[src/rtl/dmx_pkg.sv]
// Shared types and constants for the DMX512 transmitter.
package dmx_pkg;

  typedef enum logic [2:0] {
    ST_IDLE, ST_BREAK, ST_MAB, ST_START, ST_DATA, ST_STOP, ST_MTBF
  } dmx_state_e;

  localparam int         DMX_SLOT_BITS  = 11;
  localparam int         DMX_MAX_SLOTS  = 512;
  localparam logic [7:0] DMX_START_CODE = 8'h00;

  function automatic int dmx_max(input int a, input int b);
    return (a > b) ? a : b;
  endfunction

endpackage

[src/rtl/dmx_bit_timer.sv]
// Line-bit timer: counts CLKS_PER_BIT cycles per bit and pulses bit_tick on the last one.
module dmx_bit_timer #(
  parameter int CLKS_PER_BIT = 108
) (
  input  logic clk,
  input  logic rst,
  input  logic clear,
  input  logic run,
  output logic bit_tick
);

  localparam int TW = (CLKS_PER_BIT > 1) ? $clog2(CLKS_PER_BIT) : 1;

  logic [TW-1:0] tick_q, tick_d;

  assign bit_tick = run && (tick_q == TW'(CLKS_PER_BIT - 1));

  always_comb begin
    tick_d = tick_q;
    if (clear)    tick_d = '0;
    else if (run) tick_d = bit_tick ? '0 : tick_q + 1'b1;
  end

  always_ff @(posedge clk or posedge rst)
    if (rst) tick_q <= '0;
    else     tick_q <= tick_d;

endmodule

[src/rtl/dmx_transmitter.sv]
// DMX512 universe serialiser: BREAK, MAB, start code, NUM_SLOTS slots, optional MTBF.
// Define DMX_FRAME_CNT_EN to add the frame_count output.
module dmx_transmitter import dmx_pkg::*; #(
  parameter int         CLKS_PER_BIT = 108,
  parameter int         BREAK_BITS   = 23,
  parameter int         MAB_BITS     = 3,
  parameter int         NUM_SLOTS    = 512,
  parameter int         MTBF_BITS    = 0,
  parameter logic [7:0] START_CODE   = DMX_START_CODE
) (
  input  logic       clk,
  input  logic       reset,
  input  logic       enable,
  output logic [8:0] slot_index,
  input  logic [7:0] slot_data,
  output logic       tx,
  output logic       busy,
  output logic       frame_start,
  output logic       frame_done
`ifdef DMX_FRAME_CNT_EN
  ,
  output logic [15:0] frame_count
`endif
);

  localparam int BIT_MAX = dmx_max(dmx_max(BREAK_BITS, MAB_BITS), dmx_max(MTBF_BITS, DMX_SLOT_BITS));
  localparam int BCW     = $clog2(BIT_MAX + 1);
  localparam int SW      = $clog2(DMX_MAX_SLOTS + 1);

  localparam logic [BCW-1:0] BRK_LAST  = BCW'(BREAK_BITS - 1);
  localparam logic [BCW-1:0] MAB_LAST  = BCW'(MAB_BITS - 1);
  localparam logic [BCW-1:0] MTBF_LAST = BCW'((MTBF_BITS > 0) ? MTBF_BITS - 1 : 0);

  dmx_state_e     state_q, state_d;
  logic [BCW-1:0] bit_q, bit_d, bit_last;
  logic [SW-1:0]  slot_q, slot_d;
  logic [7:0]     shift_q, shift_d;
  logic [8:0]     idx_q, idx_d;
  logic           tx_q, tx_d, fs_q, fs_d;
  logic           bit_tick, seg_done, more_slots;

  dmx_bit_timer #(.CLKS_PER_BIT(CLKS_PER_BIT)) u_timer (
    .clk      (clk),
    .rst      (reset),
    .clear    (state_q == ST_IDLE),
    .run      (state_q != ST_IDLE),
    .bit_tick (bit_tick)
  );

  always_comb begin
    bit_last = '0;
    case (state_q)
      ST_BREAK: bit_last = BRK_LAST;
      ST_MAB:   bit_last = MAB_LAST;
      ST_DATA:  bit_last = BCW'(7);
      ST_STOP:  bit_last = BCW'(1);
      ST_MTBF:  bit_last = MTBF_LAST;
      default:  bit_last = '0;
    endcase
  end

  assign seg_done   = bit_tick && (bit_q == bit_last);
  assign more_slots = slot_q < SW'(NUM_SLOTS);
  // Final edge of the frame: end of MTBF, or end of the last STOP when there is no MTBF.
  assign frame_done = seg_done && ((state_q == ST_MTBF) ||
                      (state_q == ST_STOP && !more_slots && MTBF_BITS == 0));

  always_comb begin
    state_d = state_q;
    bit_d   = bit_q;
    slot_d  = slot_q;
    shift_d = shift_q;
    idx_d   = idx_q;
    tx_d    = tx_q;
    fs_d    = 1'b0;
    if (state_q == ST_IDLE) begin
      if (enable) begin
        state_d = ST_BREAK;
        bit_d   = '0;
        tx_d    = 1'b0;
        fs_d    = 1'b1;
      end
    end else if (bit_tick) begin
      bit_d = seg_done ? '0 : bit_q + 1'b1;
      case (state_q)
        ST_BREAK: if (seg_done) begin state_d = ST_MAB; tx_d = 1'b1; end
        ST_MAB: if (seg_done) begin
          state_d = ST_START;
          tx_d    = 1'b0;
          slot_d  = '0;
          shift_d = START_CODE;
        end
        ST_START: begin
          state_d = ST_DATA;
          tx_d    = shift_q[0];
          shift_d = {1'b0, shift_q[7:1]};
        end
        ST_DATA: if (seg_done) begin
          state_d = ST_STOP;
          tx_d    = 1'b1;
          // Present the next slot's index a full STOP period ahead of its START.
          idx_d   = more_slots ? slot_q[8:0] : '0;
        end else begin
          tx_d    = shift_q[0];
          shift_d = {1'b0, shift_q[7:1]};
        end
        ST_STOP: if (seg_done) begin
          if (more_slots) begin
            state_d = ST_START;
            tx_d    = 1'b0;
            slot_d  = slot_q + 1'b1;
            shift_d = slot_data;
          end else if (MTBF_BITS > 0) begin
            state_d = ST_MTBF;
          end
        end
        default: ;
      endcase
      if (frame_done) begin
        state_d = enable ? ST_BREAK : ST_IDLE;
        tx_d    = ~enable;
        fs_d    = enable;
      end
    end
  end

  always_ff @(posedge clk or posedge reset)
    if (reset) begin
      state_q <= ST_IDLE;
      bit_q   <= '0;
      slot_q  <= '0;
      shift_q <= '0;
      idx_q   <= '0;
      tx_q    <= 1'b1;
      fs_q    <= 1'b0;
    end else begin
      state_q <= state_d;
      bit_q   <= bit_d;
      slot_q  <= slot_d;
      shift_q <= shift_d;
      idx_q   <= idx_d;
      tx_q    <= tx_d;
      fs_q    <= fs_d;
    end

  assign tx          = tx_q;
  assign busy        = (state_q != ST_IDLE);
  assign frame_start = fs_q;
  assign slot_index  = idx_q;

`ifdef DMX_FRAME_CNT_EN
  logic [15:0] fcnt_q, fcnt_d;
  assign fcnt_d = frame_done ? fcnt_q + 16'd1 : fcnt_q;
  always_ff @(posedge clk or posedge reset)
    if (reset) fcnt_q <= '0;
    else       fcnt_q <= fcnt_d;
  assign frame_count = fcnt_q;
`endif

endmodule

[config.mk]
export PLATFORM = ihp-sg13g2
export DESIGN_NAME = dmx_transmitter
export DESIGN_NICKNAME = d
export VERILOG_FILES = /design/src/rtl/dmx_pkg.sv /design/src/rtl/dmx_bit_timer.sv /design/src/rtl/dmx_transmitter.sv
export SDC_FILE = /design/constraint.sdc
export NUM_CORES = 1
export LEC_CHECK = 0
export BUFFER_PORTS_ARGS = -buffer_cell sg13g2_buf_2
export CAP_MARGIN = 20
export CORE_AREA = 20 20 96 174
export CTS_CLUSTER_DIAMETER = 200
export CTS_CLUSTER_SIZE = 7
export DETAILED_ROUTE_END_ITERATION = 8
export DIE_AREA = 0 0 116 194
export SLEW_MARGIN = 0
export SYNTH_ARGS = -nofsm -noshare
export SYNTH_HDL_FRONTEND = slang
export SYNTH_SLANG_ARGS = --single-unit
[constraint.sdc]
create_clock -name clk -period 1.8 [get_ports clk]
set_input_delay 0.36 -clock clk [delete_from_list [all_inputs] [get_ports clk]]
set_output_delay 0.36 -clock clk [all_outputs]
set_load 0.1 [all_outputs]
# Word-level counts from Yosys, hierarchy flattened
# Index checks and enable logic that the tools add are counted.
word_totals:
  ff_bits: 44
  latchBits: 0
  ramBits: 0
  rom_bits: 0
  inputBits: 11
  out_inout_bits: 13
  n_memories: 0
op_classes:
  add_sub_neg: 3
  n_mul: 0
  n_div: 0
  order_cmp: 1
  eq_ne: 18
  n_shift: 0
  n_mux: 43
  bitwise_logic: 2
  reduce_logical: 19
ops:
  columns: ["op", "count"]
  rows:
  - ["$mux W8", 4]
  - ["$pmux W8 S4", 1]
  - ["$mux W10", 3]
  - ["$mux W3", 9]
  - ["$mux W7", 3]
  - ["$mux W5", 4]
  - ["$ne A4 B3 Y1 const B", 5]
  - ["$pmux W10 S2", 1]
  - ["$pmux W5 S4", 1]
  - ["$pmux W3 S5", 1]
  - ["$mux W1", 14]
  - ["$reduce_and A7 Y1", 2]
  - ["$add A10 B1 Y10 const B", 1]
  - ["$lt A10 B10 Y1 const B", 1]
  - ["$ne A2 B2 Y1 const B", 5]
  - ["$eq A3 B3 Y1 const B", 3]
  - ["$mux W9", 1]
  - ["$reduce_and A8 Y1", 1]
  - ["$add A7 B1 Y7 const B", 1]
  - ["$eq A7 B7 Y1 const B", 1]
  - ["$reduce_bool A7 Y1", 1]
  - ["$eq A3 B2 Y1 const B", 2]
  - ["$reduce_and A6 Y1", 1]
  - ["$reduce_bool A2 Y1", 3]
  - ["13 further kinds", 17]

# Logic depth before layout (Yosys ltp)
# Gate-level depths: netlist (run 1).
logic_depth:
  depth_word: 9
  ltp_mapped: 10
  ltp_nobuf: 7

# By module
# From an unflattened synthesis (run 1), not the netlist that was laid out.
unflattened:
  hier_cells: 291
  hier_area_um2: 4642.4
modules_own_cells:
  columns: ["mod", "n_inst", "cells_each", "area_each_um2", "seq_area_each_um2"]
  rows:
  - ["dmx_transmitter", 1, 254, 4011.0, 1812.6]
  - ["dmx_bit_timer", 1, 37, 631.4, 342.9]

# Least setup slack after synthesis (run 1)
# OpenSTA, ideal clock, no wires.
synth_timing:
  kind: "register -> output"
  start: "register state_q[0]"
  end: "output port frame_done"
  t_arrival_ns: 1.343
  required_ns: 1.440
  slack_ns: 0.097
  stages_incl_launch_ff: 9
  cell_sequence: "dfrbpq_1 > buf_8 > nor2b_2 > nand3_1 > a21o_1 > a221oi_1 > buf_2 > buf_2 > and2_1"
synth_between:
  elab_chain_cells: 5
  word_cells_on_any_way: 13
  cone_classes: "6 x eq/ne; 1 x mux; 6 x reduce/logical"
synth_rtl:
  columns: ["element", "line", "text"]
  rows:
  - ["start: declaration", "dmx_transmitter.sv:34", "dmx_state_e state_q, state_d;"]
  - ["start signal: assignment", "dmx_transmitter.sv:137", "state_q <= state_d;"]
  - ["$eq A3 B3 Y1, or another cell as far along", "dmx_transmitter.sv:52, dmx_transmitter.sv:66", null]
  - ["$pmux W5 S4", "dmx_transmitter.sv:52", "case (state_q)"]
  - ["$eq A5 B5 Y1", "dmx_transmitter.sv:62", "assign seg_done = bit_tick && (bit_q == bit_last);"]
  - ["$logic_and A1 B1 Y1", "dmx_transmitter.sv:62", null]
  - ["$logic_and A1 B1 Y1 (*)", "dmx_transmitter.sv:65", "assign frame_done = seg_done && ((state_q == ST_MTBF) ||"]
  - ["end: declaration", "dmx_transmitter.sv:19", "output logic frame_done"]
# Every way passes the cells marked *; elsewhere a longest branch is shown, timed or not.

# Final worst setup path (run 1)
# Ends and elaborated chain as after synthesis.

==> impl_metrics.py, run 1 <==
metrics = {
    "worst_setup_path": {
        "r2r_end": "shift_q[0]",
        "r2r_setup_slack_ns": 0.08,
        "crit_fanout": 7,
        "crit_type": "reg2out",
        "crit_required_ns": 1.44,
        "start_kind": "register",
        "endpoint_kind": "primary output",
        "arrival_ns": 1.37,
        "worstReg2RegStart": "state_q[0]",
        "r2r_cells": 11,
    },
    "final_layout": {
        "fillers": 722,
        "final_cell_mix": "dfrbpq_1 (41), buf_1 (40), o21ai_1 (36), buf_2 (27)",
        "final_common_cell": "dfrbpq_1",
        "diodes": 0,
        "nNetsFinal": 361,
        "fin_cells": 352,
        "drive_gt1_frac": 0.142,
        "area_growth_pct": 15.3,
    },
    "routing": {
        "drc_errors": 0,
        "wl_metal3_um": 2760,
        "wl_metal2_um": 5390,
        "vias": 2272,
        "first_pass_iters": 4,
        "avgRoutedWirePerCell_um": 25.2,
        "top_layer": "Metal5",
        "drt_iter0_markers": 155,
        "wl_metal4_um": 713,
        "antenna_left": 0,
        "wirelength_um": 8870,
        "viasPerCell": 6.45,
    },
    "flow_run": {
        "cap_violations": 0,
    },
    "hold_path": {
        "hp-class": "reg2reg",
        "min_from": "slot_index[1]",
        "holdPathStages": 2,
        "worst_hold_path.endpoint": "slot_index[1]",
    },
    "power_and_ir_drop": {
        "max-vdd-ir-drop_v": 0.00556,
        "total_power_mw": 2.24,
        "p_leak_nw": 414,
        "cellPowerDensity_nw_per_um2": 434,
    },
    "synthesis": {
        "synth_top_area_frac": 0.481,
        "synth_seq_cells": 44,
        "seq_area_frac_synth": 0.481,
        "synthesis.nets": 295,
        "synthMuxAreaShare": 0.0446,
        "synth_comb_area_leader": "simple AND/OR/NAND/NOR gates",
        "synth_compound_area_frac": 0.163,
        "netlist_area_sq_um": 4480,
        "synth_cells": 284,
        "ys_warn_count": 1,
        "syn_area_per_cell_sq_um": 15.8,
        "yosys_most_used_dff": "dfrbpq_1",
        "synth_cell_types": 31,
        "synth_area_leaders": "dfrbpq_1 (48%), o21ai_1 (7.3%), mux2_1 (4.5%), nand2_1 (4.1%), nor2_1 (4.1%)",
        "yosysTopAreaCell": "dfrbpq_1",
        "synth-xor-area-share": 0.0227,
        "synth-simple-area-share": 0.225,
    },
    "clock_tree": {
        "htree_num_levels": 3,
        "clock-sinks": 44,
        "clockBufferDepth": 2,
        "numCtsBuffers": 9,
        "hold_buffers": 0,
        "cts_tree": "built",
        "root_buffer": "buf_8",
        "clkTransAtPathRegs_ns": 0.03,
        "clock_latency_ns": 0.18,
    },
    "floorplan": {
        "ioPinCount": 24,
        "nWellTaps": 0,
        "fp-row-count": 40,
        "initial_core_util": 0.391,
        "coreArea_sq_um": 11500,
        "die_w_um": 116,
        "die_h_um": 194,
        "die_area_sq_um": 22500,
    },
    "sta": {
        "drv_slew": 0,
        "finClkSkew_ns": 0.00604,
        "worst_slew_pin_slew_ns": 0.435,
        "fmax_mhz": 578,
        "period_share": 0.961,
        "setup_ws_ns": 0.0695,
        "min_period_ns": 1.73,
        "slew_headroom": 0.826,
        "drv_fanout": 0,
        "final_hold_viol_count": 0,
        "finalSetupViolations": 0,
    },
    "global_routing": {
        "grt_max_degree": 9,
        "antenna_found_initial": 0,
        "grt_pass1_vias": 2153,
        "overflow": 0,
        "grt_use_total": 0.0570,
        "grt_pass1_wl_um": 13900,
    },
    "status": {
        "status": "complete, no violations",
    },
    "placement": {
        "pre_cts_ws_ns": 0.0265,
        "port-buffer-count": 23,
        "dp.cells": 333,
        "hpwl_um": 6850,
        "place_congestion": 0.479,
    },
}
==> area by class of cell <==
class | count | area, sq um | share of cell area
sequential | 44 | 2160 | 0.418
multi-input combinational | 205 | 2050 | 0.397
clock inverter | 4 | 21.8 | 0.00421
timing repair buffer | 70 | 610 | 0.118
inverter | 20 | 112 | 0.0218
clock buffer | 9 | 212 | 0.0411
==> cell usage after synthesis (5+ instances only) <==
library cell and count:
a21o_1 11, a21oi_1 11, a22oi_1 11, and2_1 10, buf_1 5, buf_2 5, dfrbpq_1 44, inv_1 18
mux2_1 11, nand2_1 25, nand2b_1 11, nand3_1 15, nor2_1 25, nor3_1 11, o21ai_1 36, xnor2_1 5
==> repair_timing <==
action,4_1_cts,5_1_grt
resized for setup,1,6
endpoints found under the setup margin,1,25
gates cloned,0,0
setup buffers,1,5
pin swaps,2,2
==> cells by family after synthesis <==
| logic type | after synthesis |
|---|---|
| DFF | 44 |
| xor gates and xnor gates | 7 |
| AOI/OAI and AO/OA | 72 |
| muxes | 11 |
| buffers and inverters | 35 |
| and+or+nand+nor | 115 |
==> critical path, stage by stage (launching register included) <==
cell and delay, ns:
dfrbpq_2 0.22, buf_1 0.10, nand2_2 0.06, a21o_1 0.12, a21o_1 0.14, a221oi_1 0.19, buf_2 0.13, and2_2 0.13
buf_16 0.10
==> where the power goes <==
group	internal (mW)	switching [mW]
clock	0.374	0.263
sequential	1.42	0.0395
combinational	0.0605	0.0816
total	1.86	0.384
==> sequential cells by signal, indices dropped and copies added (netlist names) <==
name            count
u_timer.tick_q      7
shift_q             8
frame_start         1
tx                  1
slot_index          9
state_q             3
bit_q               5
slot_q             10
==> stage by stage <==
| step | setup TNS (ns) | cell area (sq um) | hold WS (ns) | utilization |
|---|---|---|---|---|
| floorplan | 0 | 4480 | 0.276 | - |
| global placement | 0 | 4860 | 0.275 | 0.424 |
| detailed placement | 0 | 4860 | 0.278 | 0.424 |
| CTS | 0 | 5100 | 0.290 | 0.445 |
| global route | -0.0248 | 5170 | 0.312 | 0.450 |
| finish | 0 | 5170 | 0.287 | 0.450 |
==> metal layers <==
metal   up-vias  GRT usage
Metal3       99     0.0616
Metal5        -          0
Metal1     1160          -
Metal4        3    0.00504
Metal2     1010      0.181
==> how the worst max path moves through the flow <==
stage	start	end	slack, ns	depth (start not counted)
CTS	state_q[0]	frame_done	0.0004	7
detailed placement	state_q[0]	shift_q[6]	0.03	8
global placement	state_q[0]	shift_q[6]	0.08	8
finish	state_q[0]	frame_done	0.07	8
global route	u_timer.tick_q[0]	frame_done	-0.02	7
floorplan	state_q[0]	frame_done	0.1	8
Note: power is estimated with default switching activity, not from simulation.
==> run 2, diff against run 1 <==
Settings changed: CORE_AREA 20 20 96 174 to 18 18 94 172, DIE_AREA 0 0 116 194 to 0 0 112 190.
==> impl_metrics.py, run 2 (same netlist as run 1, synthesis figures left out) <==
metrics = {
    "floorplan": {
        "initial_core_util": 0.393,
        "die_w_um": 112,
        "fp-row-count": 40,
        "die_area_sq_um": 21300,
        "nWellTaps": 0,
        "coreArea_sq_um": 11400,
        "die_h_um": 190,
        "ioPinCount": 24,
    },
    "power_and_ir_drop": {
        "total_power_mw": 2.22,
        "max-vdd-ir-drop_v": 0.00594,
        "cellPowerDensity_nw_per_um2": 437,
        "p_leak_nw": 420,
    },
    "global_routing": {
        "grt_max_degree": 9,
        "grt_use_total": 0.0528,
        "grt_pass1_vias": 2057,
        "overflow": 0,
        "grt_pass1_wl_um": 12400,
        "antenna_found_initial": 0,
    },
    "routing": {
        "wl_metal2_um": 3960,
        "viasPerCell": 6.37,
        "first_pass_iters": 4,
        "drc_errors": 0,
        "antenna_left": 0,
        "vias": 2160,
        "wl_metal4_um": 416,
        "wirelength_um": 7830,
        "wl_metal3_um": 3450,
        "drt_iter0_markers": 99,
        "avgRoutedWirePerCell_um": 23.1,
    },
    "sta": {
        "finClkSkew_ns": 0.00180,
        "period_share": 0.946,
        "min_period_ns": 1.70,
        "rsz0062_at_grt": "false",
        "drv_slew": 0,
        "drv_fanout": 0,
        "fmax_mhz": 587,
        "holdWs_ns": 0.280,
        "finalSetupViolations": 0,
        "final_hold_viol_count": 0,
        "worst_slew_pin_slew_ns": 0.235,
        "slew_headroom": 0.906,
    },
    "placement": {
        "place_congestion": 0.471,
        "hpwl_um": 6020,
        "post_dp_cell_area_sq_um": 4790,
        "port-buffer-count": 23,
    },
    "final_layout": {
        "post-route-cell-area_sq_um": 5070,
        "diodes": 0,
        "nNetsFinal": 348,
        "drive_gt1_frac": 0.145,
        "final_cell_mix": "dfrbpq_1 (42), o21ai_1 (36), buf_2 (27), buf_1 (27)",
        "area_growth_pct": 13.2,
        "largest_reg_flops": 10,
        "final_common_cell": "dfrbpq_1",
        "top_register": "slot_q",
    },
    "worst_setup_path": {
        "endpoint_kind": "register",
        "arrival_ns": 1.75,
        "crit_required_ns": 1.85,
        "start_kind": "register",
        "crit_type": "reg2reg",
        "crit_fanout": 8,
    },
    "hold_path": {
        "hp-class": "reg2reg",
    },
    "clock_tree": {
        "clock_latency_ns": 0.17,
        "root_buffer": "buf_8",
        "hold_buffers": 0,
        "clockBufferDepth": 2,
        "cts_tree": "built",
        "htree_num_levels": 3,
        "numCtsBuffers": 9,
        "clkTransAtPathRegs_ns": 0.03,
        "clock-sinks": 44,
    },
    "status": {
        "status": "complete, no violations",
    },
    "flow_run": {
        "cap_violations": 0,
    },
}
-- run 2: changes by cell type in the layout (fill, tap and decap cells not counted), sizes merged --
cell / previous run / this run
buf: 79 / 66
-- run 2: path summary, 6_finish.rpt --
path | start | end | slack (ns) | cells past startpoint
max | state_q[0] | shift_q[3] | 0.1 | 10
min | slot_index[1] | slot_index[1] | 0.28 | 2
max reg2reg | state_q[0] | shift_q[3] | 0.1 | 10
min reg2reg | slot_index[1] | slot_index[1] | 0.28 | 2
max in group asynchronous | reset | slot_index[0] | 0.83 | 4
min in group asynchronous | reset | slot_q[6] | 0.53 | 2
-- run 2: stage by stage --
step | cells | setup TNS [ns] | setup slack (ns) | utilization
6_report | 339 | 0 | 0.0967 | 0.445
5_1_grt | 339 | 0 | 0.00499 | 0.445
4_1_cts | 338 | 0 | 0.00725 | 0.442
3_5_place_dp | 324 | -0.849 | -0.124 | 0.420
3_3_place_gp | 324 | 0 | 0.00367 | 0.420
2_1_floorplan | 284 | 0 | 0.0970 | -
-- run 2: where the power goes --
group	switching (mW)	internal, mW
logic	0.0747	0.0604
registers	0.0396	1.42
clock network	0.244	0.374
-- run 2: routing by layer --
| metal | vias up | GRT usage | part of all wire |
|---|---|---|---|
| Metal1 | 1125 | - | - |
| Metal2 | 965 | 0.134 | 0.51 |
| Metal3 | 70 | 0.0813 | 0.44 |
| Metal4 | 0 | 0.00177 | 0.053 |
| Metal5 | - | 0 | 0 |
-- run 2: timing repair --
item | 4_1_cts | 5_1_grt
endpoints found under the setup margin | 8 | 34
setup buffers | 1 | 1
hold endpoints to repair | 0 | 0
pin swaps | 0 | 3
resized for setup | 0 | 7
-- run 2: final cells by class --
cell class | count | area, sq um
clock buffers | 9 | 212
clock inverters | 4 | 21.8
fillers | 691 | 6330
inverters | 20 | 112
multi-input cells | 205 | 2050
flip-flops and latches | 44 | 2160
repair buffers | 57 | 515
-- run 2: worst max-delay path: stages (launching register included) --
cell	delay, ns
dfrbpq_2	0.23
buf_4	0.11
inv_2	0.06
and4_1	0.16
o21ai_1	0.10
a221oi_1	0.26
buf_2	0.15
mux2_1	0.16
nand3_1	0.05
buf_4	0.14
mux2_1	0.17
==> run 3, diff against run 2 <==
--- a/constraint.sdc
+++ b/constraint.sdc
@@ -3,2 +3,2 @@
 set_output_delay 0.36 -clock clk [all_outputs]
-set_load 0.1 [all_outputs]
+set_load 0.05 [all_outputs]
==> impl_metrics.py, run 3 (same netlist as run 1, synthesis figures left out) <==
metrics = {
    "sta": {
        "holdWs_ns": 0.279,
        "setup_ws_ns": 0.0680,
        "rsz0062_at_grt": "true",
        "finClkSkew_ns": 0.00528,
        "worst_slew_pin_slew_ns": 0.316,
        "drv_slew": 0,
        "fmax_mhz": 577,
        "slew_headroom": 0.874,
        "min_period_ns": 1.73,
        "setup_tns_ns": 0,
        "period_share": 0.962,
        "drv_fanout": 0,
        "final_hold_viol_count": 0,
        "finalSetupViolations": 0,
    },
    "worst_setup_path": {
        "crit_type": "reg2out",
        "worstReg2RegStart": "state_q[0]",
        "r2r_cells": 10,
        "start_kind": "register",
        "endpoint_kind": "primary output",
        "r2r_end": "shift_q[6]",
        "arrival_ns": 1.37,
        "crit_required_ns": 1.44,
        "crit_fanout": 7,
        "r2r_setup_slack_ns": 0.11,
    },
    "clock_tree": {
        "htree_num_levels": 3,
        "clock_latency_ns": 0.17,
        "root_buffer": "buf_8",
        "clkTransAtPathRegs_ns": 0.03,
        "hold_buffers": 0,
        "numCtsBuffers": 9,
        "cts_tree": "built",
        "clockBufferDepth": 2,
        "clock-sinks": 44,
    },
    "final_layout": {
        "fin_cells": 345,
        "final_cell_mix": "dfrbpq_1 (43), o21ai_1 (36), buf_1 (34), buf_2 (27)",
        "nNetsFinal": 354,
        "regArea_sq_um": 2160,
        "fillers": 701,
        "top_register": "slot_q",
        "largest_reg_flops": 10,
        "post-route-cell-area_sq_um": 5070,
        "final_core_utilization": 0.445,
        "multiInputGateArea_sq_um": 2050,
        "area_growth_pct": 13.2,
        "diodes": 0,
        "drive_gt1_frac": 0.133,
        "final_common_cell": "dfrbpq_1",
    },
    "placement": {
        "port-buffer-count": 23,
        "pre_cts_ws_ns": -0.0537,
        "place_congestion": 0.491,
        "post_dp_cell_area_sq_um": 4780,
        "hpwl_um": 6040,
        "dp.cells": 328,
    },
    "global_routing": {
        "grt_pass1_vias": 2123,
        "antenna_found_initial": 0,
        "overflow": 0,
        "grt_max_degree": 9,
        "grt_use_total": 0.0534,
        "grt_pass1_wl_um": 12600,
    },
    "hold_path": {
        "worst_hold_path.endpoint": "slot_index[8]",
        "hp-class": "reg2reg",
        "holdPathStages": 2,
        "min_from": "slot_index[8]",
    },
    "routing": {
        "antenna_left": 0,
        "avgRoutedWirePerCell_um": 23.0,
        "wl_metal3_um": 3510,
        "vias": 2188,
        "wl_metal4_um": 316,
        "wirelength_um": 7940,
        "first_pass_iters": 4,
        "wl_metal2_um": 4100,
        "drt_iter0_markers": 154,
        "viasPerCell": 6.34,
        "drc_errors": 0,
    },
    "floorplan": {
        "fp-row-count": 40,
        "coreArea_sq_um": 11400,
        "initial_core_util": 0.393,
        "ioPinCount": 24,
        "die_h_um": 190,
        "nWellTaps": 0,
        "die_w_um": 112,
        "die_area_sq_um": 21300,
    },
    "power_and_ir_drop": {
        "p_leak_nw": 417,
        "max-vdd-ir-drop_v": 0.00238,
        "total_power_mw": 2.22,
        "cellPowerDensity_nw_per_um2": 438,
    },
    "status": {
        "status": "complete, no violations",
    },
    "flow_run": {
        "cap_violations": 0,
    },
}
[run 3: changes by cell type in the layout (fill, tap and decap cells not counted)]
cell / delta
buf_1: +7
and2_2: -1
dfrbpq_2: -1
and2_1: +1
dfrbpq_1: +1
buf_16: -1
[run 3: final cells by class]
cell class                 count  area share
clock buffer                   9      0.0419
clock inverter                 4     0.00429
inverter                      20      0.0222
multi-input combinational    205       0.404
sequential                    44       0.425
timing repair buffer          63       0.103
[run 3: critical path, stage by stage (launching register included)]
cell and delay (ns):
dfrbpq_2 0.21, buf_1 0.11, or3_1 0.16, a21oi_1 0.09, o21ai_1 0.11, a221oi_1 0.23, and2_1 0.15, buf_4 0.13
[run 3: per-layer routing]
layer,GRT usage,part of all wire
Metal5,0,0.0010
Metal4,0.00155,0.040
Metal3,0.0826,0.44
Metal2,0.135,0.52
[run 3: how the worst max path moves through the flow]
stage / from / endpoint / depth (start not counted)
2_1_floorplan: state_q[0] / frame_done / 8
3_5_place_dp: state_q[0] / shift_q[3] / 8
5_1_grt: state_q[0] / frame_done / 7
4_1_cts: state_q[0] / frame_done / 7
3_3_place_gp: state_q[0] / slot_q[2] / 9
6_report: state_q[0] / frame_done / 7
[run 3: what timing repair did]
| item | CTS | global route |
|---|---|---|
| pin swaps | 2 | 3 |
| setup endpoints to repair | 12 | 25 |
| setup buffers | 3 | 1 |
| gates resized for setup | 0 | 6 |
[run 3: power by group]
group	switching (mW)	total, mW	internal (mW)
Sequential	0.0411	1.47	1.42
Combinational	0.0721	0.132	0.0604
Clock	0.249	0.623	0.374
